### src/rtl/oddr_bank_pkg.sv
// Shared types and limits for the DDR output bank: FSM states, D2 capture
// modes and legal parameter ranges.
package oddr_bank_pkg;

    typedef enum logic [1:0] {
        RESET = 2'd0,
        HOLD  = 2'd1,
        RUN   = 2'd2
    } state_e;

    typedef enum logic {
        CAP_SAME     = 1'b0,
        CAP_OPPOSITE = 1'b1
    } cap_mode_e;

    localparam string EDGE_SAME     = "SAME_EDGE";
    localparam string EDGE_OPPOSITE = "OPPOSITE_EDGE";

    localparam int RST_HOLD_MAX = 15;
    localparam int WIDTH_MAX    = 64;

endpackage

### src/rtl/oddr_bank_lane.sv
// One DDR output lane: rising-edge D1 capture, D2 capture on the edge the
// mode selects, and a clock-driven mux between the two halves.
module oddr_bank_lane
    import oddr_bank_pkg::*;
#(
    parameter cap_mode_e MODE   = CAP_SAME,
    parameter logic      D1_INV = 1'b0,
    parameter logic      D2_INV = 1'b0,
    parameter logic      SRVAL  = 1'b0
) (
    input  logic i_ce,
    input  logic i_run_nxt,
    input  logic i_run,
    input  logic i_d1,
    input  logic i_d2,
    output logic o_q
);

    logic w_d1;
    logic w_d2;
    logic w_d2_fall;
    logic r_rise;
    logic r_fall;

    assign w_d1 = i_d1 ^ D1_INV;
    assign w_d2 = i_d2 ^ D2_INV;

    always_ff @(posedge i_ce) begin
        r_rise <= i_run_nxt ? w_d1 : SRVAL;
    end

    if (MODE == CAP_SAME) begin : g_same
        logic r_d2_early;
        always_ff @(posedge i_ce) begin
            r_d2_early <= i_run_nxt ? w_d2 : SRVAL;
        end
        assign w_d2_fall = r_d2_early;
    end else begin : g_opposite
        assign w_d2_fall = w_d2;
    end

    // i_run is the state just entered on the preceding rising edge, so a reset
    // taken there forces SRVAL here and no D2 leaks through.
    always_ff @(negedge i_ce) begin
        r_fall <= i_run ? w_d2_fall : SRVAL;
    end

    assign o_q = i_ce ? r_rise : r_fall;

endmodule

### src/rtl/oddr_bank.sv
// Bank of WIDTH DDR output lanes sharing one reset/hold sequencer.
// Define ODDR_BANK_TRISTATE_EN to add the shared T1/T2 -> TQ enable path.
//
// state | meaning
// RESET | SR seen high; Q held at SRVAL
// HOLD  | SR low, counting RST_HOLD rising edges before release
// RUN   | lanes pass D1/D2; RDY high
module oddr_bank
    import oddr_bank_pkg::*;
#(
    parameter int               WIDTH          = 8,
    parameter string            DDR_CLK_EDGE   = "SAME_EDGE",
    parameter logic             IS_C_INVERTED  = 1'b0,
    parameter logic [WIDTH-1:0] IS_D1_INVERTED = {WIDTH{1'b0}},
    parameter logic [WIDTH-1:0] IS_D2_INVERTED = {WIDTH{1'b0}},
    parameter logic [WIDTH-1:0] SRVAL          = {WIDTH{1'b0}},
    parameter int               RST_HOLD       = 3
) (
    input  logic             C,
    input  logic             SR,
    input  logic [WIDTH-1:0] D1,
    input  logic [WIDTH-1:0] D2,
`ifdef ODDR_BANK_TRISTATE_EN
    input  logic             T1,
    input  logic             T2,
    output logic             TQ,
`endif
    output logic [WIDTH-1:0] Q,
    output logic             RDY
);

    if (WIDTH < 1 || WIDTH > WIDTH_MAX) begin : g_err_width
        $error("oddr_bank: WIDTH must be 1..64");
    end
    if (RST_HOLD < 0 || RST_HOLD > RST_HOLD_MAX) begin : g_err_hold
        $error("oddr_bank: RST_HOLD must be 0..15");
    end
    if (DDR_CLK_EDGE != EDGE_SAME && DDR_CLK_EDGE != EDGE_OPPOSITE) begin : g_err_edge
        $error("oddr_bank: DDR_CLK_EDGE must be SAME_EDGE or OPPOSITE_EDGE");
    end

    localparam cap_mode_e  CAP_MODE  = (DDR_CLK_EDGE == EDGE_OPPOSITE) ? CAP_OPPOSITE : CAP_SAME;
    localparam logic [3:0] HOLD_LOAD = (RST_HOLD == 0) ? 4'd0 : 4'(RST_HOLD - 1);

    logic       w_ce;
    state_e     r_state;
    state_e     w_state_nxt;
    logic [3:0] r_cnt;
    logic [3:0] w_cnt_nxt;
    logic       w_run;
    logic       w_run_nxt;

    assign w_ce = C ^ IS_C_INVERTED;

    always_ff @(posedge w_ce) begin
        if (SR) begin
            r_state <= RESET;
            r_cnt   <= 4'd0;
        end else begin
            r_state <= w_state_nxt;
            r_cnt   <= w_cnt_nxt;
        end
    end

    always_comb begin
        w_state_nxt = r_state;
        w_cnt_nxt   = r_cnt;
        case (r_state)
            RESET: begin
                if (RST_HOLD == 0) begin
                    w_state_nxt = RUN;
                end else begin
                    w_state_nxt = HOLD;
                    w_cnt_nxt   = HOLD_LOAD;
                end
            end
            HOLD: begin
                if (r_cnt == 4'd0) begin
                    w_state_nxt = RUN;
                end else begin
                    w_cnt_nxt = r_cnt - 4'd1;
                end
            end
            RUN:     w_state_nxt = RUN;
            default: w_state_nxt = RESET;
        endcase
    end

    // Lanes look ahead at the next state so the first D1 lands on the RUN entry edge.
    assign w_run_nxt = !SR && (w_state_nxt == RUN);
    assign w_run     = (r_state == RUN);
    assign RDY       = w_run;

    for (genvar i = 0; i < WIDTH; i++) begin : g_lane
        oddr_bank_lane #(
            .MODE   (CAP_MODE),
            .D1_INV (IS_D1_INVERTED[i]),
            .D2_INV (IS_D2_INVERTED[i]),
            .SRVAL  (SRVAL[i])
        ) u_lane (
            .i_ce      (w_ce),
            .i_run_nxt (w_run_nxt),
            .i_run     (w_run),
            .i_d1      (D1[i]),
            .i_d2      (D2[i]),
            .o_q       (Q[i])
        );
    end

`ifdef ODDR_BANK_TRISTATE_EN
    oddr_bank_lane #(
        .MODE   (CAP_MODE),
        .D1_INV (1'b0),
        .D2_INV (1'b0),
        .SRVAL  (1'b1)
    ) u_tri (
        .i_ce      (w_ce),
        .i_run_nxt (w_run_nxt),
        .i_run     (w_run),
        .i_d1      (T1),
        .i_d2      (T2),
        .o_q       (TQ)
    );
`endif

endmodule

### config.mk
export PLATFORM = asap7
export DESIGN_NAME = oddr_bank
export DESIGN_NICKNAME = d
export VERILOG_FILES = /design/src/rtl/oddr_bank_pkg.sv /design/src/rtl/oddr_bank_lane.sv /design/src/rtl/oddr_bank.sv
export SDC_FILE = /design/constraint.sdc
export NUM_CORES = 1
export LEC_CHECK = 0
export BUFFER_PORTS_ARGS = -buffer_cell BUFx2_ASAP7_75t_R
export CAP_MARGIN = 5
export CORE_AREA = 1 1 6.5 6.7
export CORNER = BC
export DETAILED_ROUTE_END_ITERATION = 7
export DIE_AREA = 0 0 7.5 7.7
export PLACE_DENSITY = 0.85
export SLEW_MARGIN = 20
export SYNTH_ARGS = -nofsm -noshare
export SYNTH_HDL_FRONTEND = slang
export SYNTH_HIERARCHICAL = 1
export SYNTH_MINIMUM_KEEP_SIZE = 0
export SYNTH_SLANG_ARGS = --single-unit
### constraint.sdc
# times in ps, capacitances in fF
create_clock -name C -period 200 [get_ports C]
set_input_delay 20 -clock C [delete_from_list [all_inputs] [get_ports C]]
set_output_delay 20 -clock C [all_outputs]
set_load 5 [all_outputs]
==> results.yml, run 1 <==
status:
  status: "complete, but fails checks"
  violations: "setup timing"
clocking:
  cts_tree: "done"
  clk_pin_slew_worst_paths_ps: 20
  clk_latency_ps: 48
yosys:
  synthDistinctLibCells: 18
  ys_seq_area_share_pct: 56.8
  synth_cells: 112
  synth_nets: 130
  yosysWarnings: 40
  netlist_area_um2: 15.4
  avgSynthCellArea_um2: 0.138
  synth-seq-cells: 30
place:
  routabilityCongestion: 0.464
  dpl.hpwl_um: 160
  dp_slack_ps: 3.85
  dp.cells: 181
  place_area_um2: 18.8
  io_buffer_count: 26
critical_path:
  end_kind: "output port"
  crit_required_ps: 180
  slowest_stage: "DFFLQNx1"
  path_max_fanout: 1
  critPathLaunchType: "flop"
  worstPathArrival_ps: 228
  path_class: "reg -> out"
  path_buf_inv: 2
  slowest_delay_ps: 39
  crit_cells: 3
  path_cells: "INVx1, OA21x2, BUFx6f"
  critPathTopFamily: "flip-flops"
  reg2regPathDepth: 3
detailed_routing:
  first_pass_iters: 2
  drt_iter0_drc: 18
  detail_route.drc_violations: 0
  m4_wirelength_um: 34
  wl_m2_um: 79
  routedWlPerCell_um: 1.22
  drt-total-wl_um: 286
  ant_nets: 0
  wl_m3_um: 141
  vias: 1215
  viasPerCell: 5.19
layout:
  final_nets: 210
  syn_to_final_growth_pct: 52.3
  stdcell_area_um2: 23.5
  finalNonFillerCells: 234
  diodes: 0
  final_layout_size_suffix_gt1_share_pct: 63.9
timing:
  slew_viol_final: 0
  worst_pin_slew_ps: 40.9
  hold_viol: 0
  rsz0062_at_grt: "true"
  finalWorstSetupSlack_ps: -48.1
  max_slew_margin_pct: 87.2
  setup_tns_ps: -369
  setup_viol: 8
  skew_ps: 3.17
min_path:
  hold-path-cell-count: 4
  holdCritPathClass: "in -> reg"
power:
  powerDensity_nw_per_um2: 45800
  power_leakage_nw: 14.8
  vdd_drop_max_v: 0.0268
global_routing:
  overflow: 0
  grt_pass1_wl_um: 493
  first_global_vias: 1385
  grt_max_degree: 17
  grt_use_total_pct: 7.08
die:
  die_x_um: 7.50
  dieArea_um2: 57.8
  initial_utilization_pct: 52.3
  core_um2: 29.5
  io_pins: 27
  row_count: 20
  die_h_um: 7.70
flow_run:
  maxCapViolations: 0
kinds of logic (layout without fill, tap and decap cells):
kind of cell | after synthesis | after routing | synth area share (%)
flip-flops | 30 | 30 | 56.8
AND/OR/NAND/NOR | 41 | 41 | 24.7
AO/OA/AOI/OAI | 18 | 18 | 11.9
buffers and inverters | 23 | 105 | 6.62
cell usage after synthesis (all sizes together):
cell	n	area, um^2
AND2	25	2.19
INV	23	1.02
DFFHQN	22	6.42
OA21	12	1.22
DFFLQN	8	2.33
NAND2	8	0.700
AO21	3	0.262
NAND3	2	0.321
OR3	2	0.190
AND3	1	0.0875
AND4	1	0.117
AO32	1	0.117
AOI21	1	0.117
NOR2	1	0.0875
OA211	1	0.117
OR4	1	0.117
final cells by class:
cell class	count	area (um^2)
sequential	30	8.75
clock buffer	25	2.62
timing repair buffer	57	4.21
inverter	23	1.02
multi-input combinational	59	5.70
fill	121	5.98
tap	40	1.17
sequential cells by signal (all words and copies together) (netlist names):
register                         count
g_lane.u_lane/g_same.r_d2_early      8
g_lane.u_lane/r_rise                 8
r_cnt                                4
r_state                              2
g_lane.u_lane/r_fall                 8
routing by layer:
layer | vias up | share of wire [%] | global-route usage [%]
M1 | 503 | - | -
M2 | 586 | 28 | 8.95
M3 | 85 | 49 | 13.3
M4 | 41 | 12 | 6.01
M5 | 0 | 10 | 7.48
M6 | 0 | 0 | 0
M7 | - | 0 | 0
tightest hold or removal path, delay by kind of cell:
| family | cells | cell delay [ps] |
|---|---|---|
| buffers and inverters | 3 | 34 |
| and+or+nand+nor | 1 | 13 |
path summary, 6_finish.rpt:
kind | start | slack, ps | endpoint
setup / recovery | g_lane[0].u_lane/r_fall | -48 | Q[0]
hold / removal | D2[5] | 5 | g_lane[5].u_lane/g_same.r_d2_early
setup reg to reg | r_state[1] | 2 | g_lane[1].u_lane/r_fall
hold reg to reg | r_cnt[3] | 50 | r_cnt[3]
report_power, final:
| part | leakage [nW] | switching [mW] | total [mW] | internal, mW |
|---|---|---|---|---|
| logic | 6.66 | 0.0491 | 0.112 | 0.0634 |
| clock network | 3.21 | 0.315 | 0.687 | 0.371 |
| registers | 4.91 | 0.0134 | 0.277 | 0.263 |
cells in the final DEF (no fill, tap or decap), drive strengths merged:
master	synthesis	layout
NAND3	2	2
BUF	0	82
DFFHQN	22	22
INV	23	23
OR4	1	1
NOR2	1	1
NAND2	8	8
AO21	3	3
OR3	2	2
AOI21	1	1
AND3	1	1
AND4	1	1
OA211	1	1
AND2	25	25
OA21	12	12
DFFLQN	8	8
AO32	1	1
through the flow:
| step | utilization (%) | power [mW] | hold slack (ps) |
|---|---|---|---|
| after detailed placement | 63.8 | 0.665 | 28.3 |
| final | 79.7 | 1.08 | 4.67 |
| after floorplan | - | 0.575 | 14.7 |
| after CTS | 79.4 | 1.07 | 4.29 |
| after global placement | 63.8 | 0.662 | 28.0 |
| after global routing | 79.7 | 1.11 | 2.34 |
repair_timing:
action                                 4_1_cts  5_1_grt
hold buffers                                35        0
endpoints found under the hold margin       18        0
gates resized for setup                     24        0
setup buffers                                0        1
pin swaps                                    8        0
setup endpoints to repair                    8       11
No activity file was read; power rests on OpenSTA's default activity.
==> run 2: changes to the inputs <==
Settings changed: ABC_AREA set to 0, BUFFER_PORTS_ARGS -buffer_cell BUFx2_ASAP7_75t_R to not set, CORE_AREA 1 1 6.5 6.7 to 1 1 6.4 6.6, DIE_AREA 0 0 7.5 7.7 to 0 0 7.4 7.6, DONT_BUFFER_PORTS set to 1, PLACE_DENSITY 0.85 to 0.79.
==> results.yml, run 2 (synthesized netlist as in run 1, its figures left out) <==
layout:
  syn_to_final_growth_pct: 46.8
  final_layout_size_suffix_gt1_share_pct: 62.0
  reg.largest.list: "g_lane.u_lane/g_same.r_d2_early x8, g_lane.u_lane/r_fall x8, g_lane.u_lane/r_rise x8"
  layout.cells.most_common_list: "BUFx2 (61), AND2x2 (24), INVx1 (22), DFFHQNx1 (22), OA21x2 (12)"
  stdcell_area_um2: 22.6
  diodes: 0
  final_nets: 201
  multi_input_area_um2: 5.70
  nFillCells: 137
  layout_commonest_cell: "BUFx2"
  seqCellArea_um2: 8.75
  post-route-util_pct: 78.4
critical_path:
  critPathLaunchType: "flop"
  path_class: "reg -> out"
  crit_required_ps: 180
  path_max_fanout: 1
  end_kind: "output port"
  worstPathArrival_ps: 221
  reg2regPathDepth: 3
die:
  io_pins: 27
  die_h_um: 7.60
  die_x_um: 7.40
  initial_utilization_pct: 53.4
  row_count: 20
  core_um2: 28.9
  dieArea_um2: 56.2
min_path:
  holdCritPathClass: "in -> reg"
  hold-path-cell-count: 4
detailed_routing:
  vias: 1101
  ant_nets: 0
  first_pass_iters: 2
  viasPerCell: 4.92
  drt-total-wl_um: 247
  detail_route.drc_violations: 0
  routedWlPerCell_um: 1.10
  drt_iter0_drc: 9
power:
  vdd_drop_max_v: 0.0251
  power_leakage_nw: 14.4
  powerDensity_nw_per_um2: 43100
clocking:
  clk_pin_slew_worst_paths_ps: 22
  clk_latency_ps: 48
  cts_tree: "done"
status:
  violations: "setup timing"
  status: "complete, but fails checks"
global_routing:
  overflow: 0
  grt_pass1_wl_um: 441
  first_global_vias: 1258
  grt_use_total_pct: 6.56
  grt_max_degree: 17
timing:
  finalWorstSetupSlack_ps: -40.6
  hold_viol: 0
  worst_pin_slew_ps: 41.0
  rsz0062_at_grt: "true"
  slew_viol_final: 0
  max_slew_margin_pct: 87.2
  skew_ps: 2.52
  setup_viol: 8
  whs_ps: 4.15
place:
  io_buffer_count: 0
  dpl.hpwl_um: 144
  routabilityCongestion: 0.461
  place_area_um2: 17.0
flow_run:
  maxCapViolations: 0
==> run 2: cell count changes in the layout (fill, tap and decap cells not counted) <==
| cell | delta |
|---|---|
| BUFx12 | +1 |
| BUFx4f | +1 |
| BUFx2 | -4 |
| BUFx6f | -8 |
| BUFx24 | +1 |
| BUFx8 | -1 |
==> run 2: layer usage <==
layer	GRT usage (%)	up-vias	wire length (um)
M1	-	484	-
M2	10.1	528	79
M3	10.4	64	108
M4	7.00	25	39
M5	6.05	0	20
M6	0	0	0
M7	0	-	0
==> run 2: path summary, 6_finish.rpt <==
| check | slack, ps | endpoint | startpoint |
|---|---|---|---|
| max | -41 | Q[2] | g_lane[2].u_lane/r_fall |
| min | 4 | g_lane[3].u_lane/g_same.r_d2_early | D2[3] |
| max reg2reg | 8 | g_lane[6].u_lane/r_fall | r_state[1] |
| min reg2reg | 48 | r_cnt[3] | r_cnt[3] |
==> run 2: through the flow <==
stage               setup TNS [ps]  cells  worst slack, ps  power [mW]
CTS                           -325    224            -41.7       0.977
global route                  -361    224            -46.6        1.01
floorplan                    -59.6    112            -7.45       0.575
detailed placement               0    156             11.5       0.591
finish                        -317    224            -40.6       0.976
global placement                 0    156             12.8       0.590
==> run 2: timing repair <==
action / CTS / global route
gates resized for setup: 0 / 0
setup buffers: 0 / 0
pin swaps: 8 / 0
hold endpoints to repair: 21 / 0
hold buffers: 52 / 0
setup endpoints to repair: 8 / 8
==> run 2: final cells by class <==
cell class              count  area share (%)
inverters                  23            4.51
multi-input cells          59            25.2
repair buffers             56            18.3
flip-flops and latches     30            38.7
clock buffers              16            8.18
well taps                  40            5.15
==> run 2: power by group <==
part / internal, mW / leakage [nW] / total (mW) / switching (mW)
sequential: 0.263 / 4.91 / 0.276 / 0.0130
combinational: 0.0675 / 6.85 / 0.116 / 0.0487
clock: 0.299 / 2.62 / 0.583 / 0.284
==> run 2: worst max-delay path, cell delays in order (launching register included) <==
cell      delay, ps
DFFLQNx1         41
INVx1             7
OA21x2           22
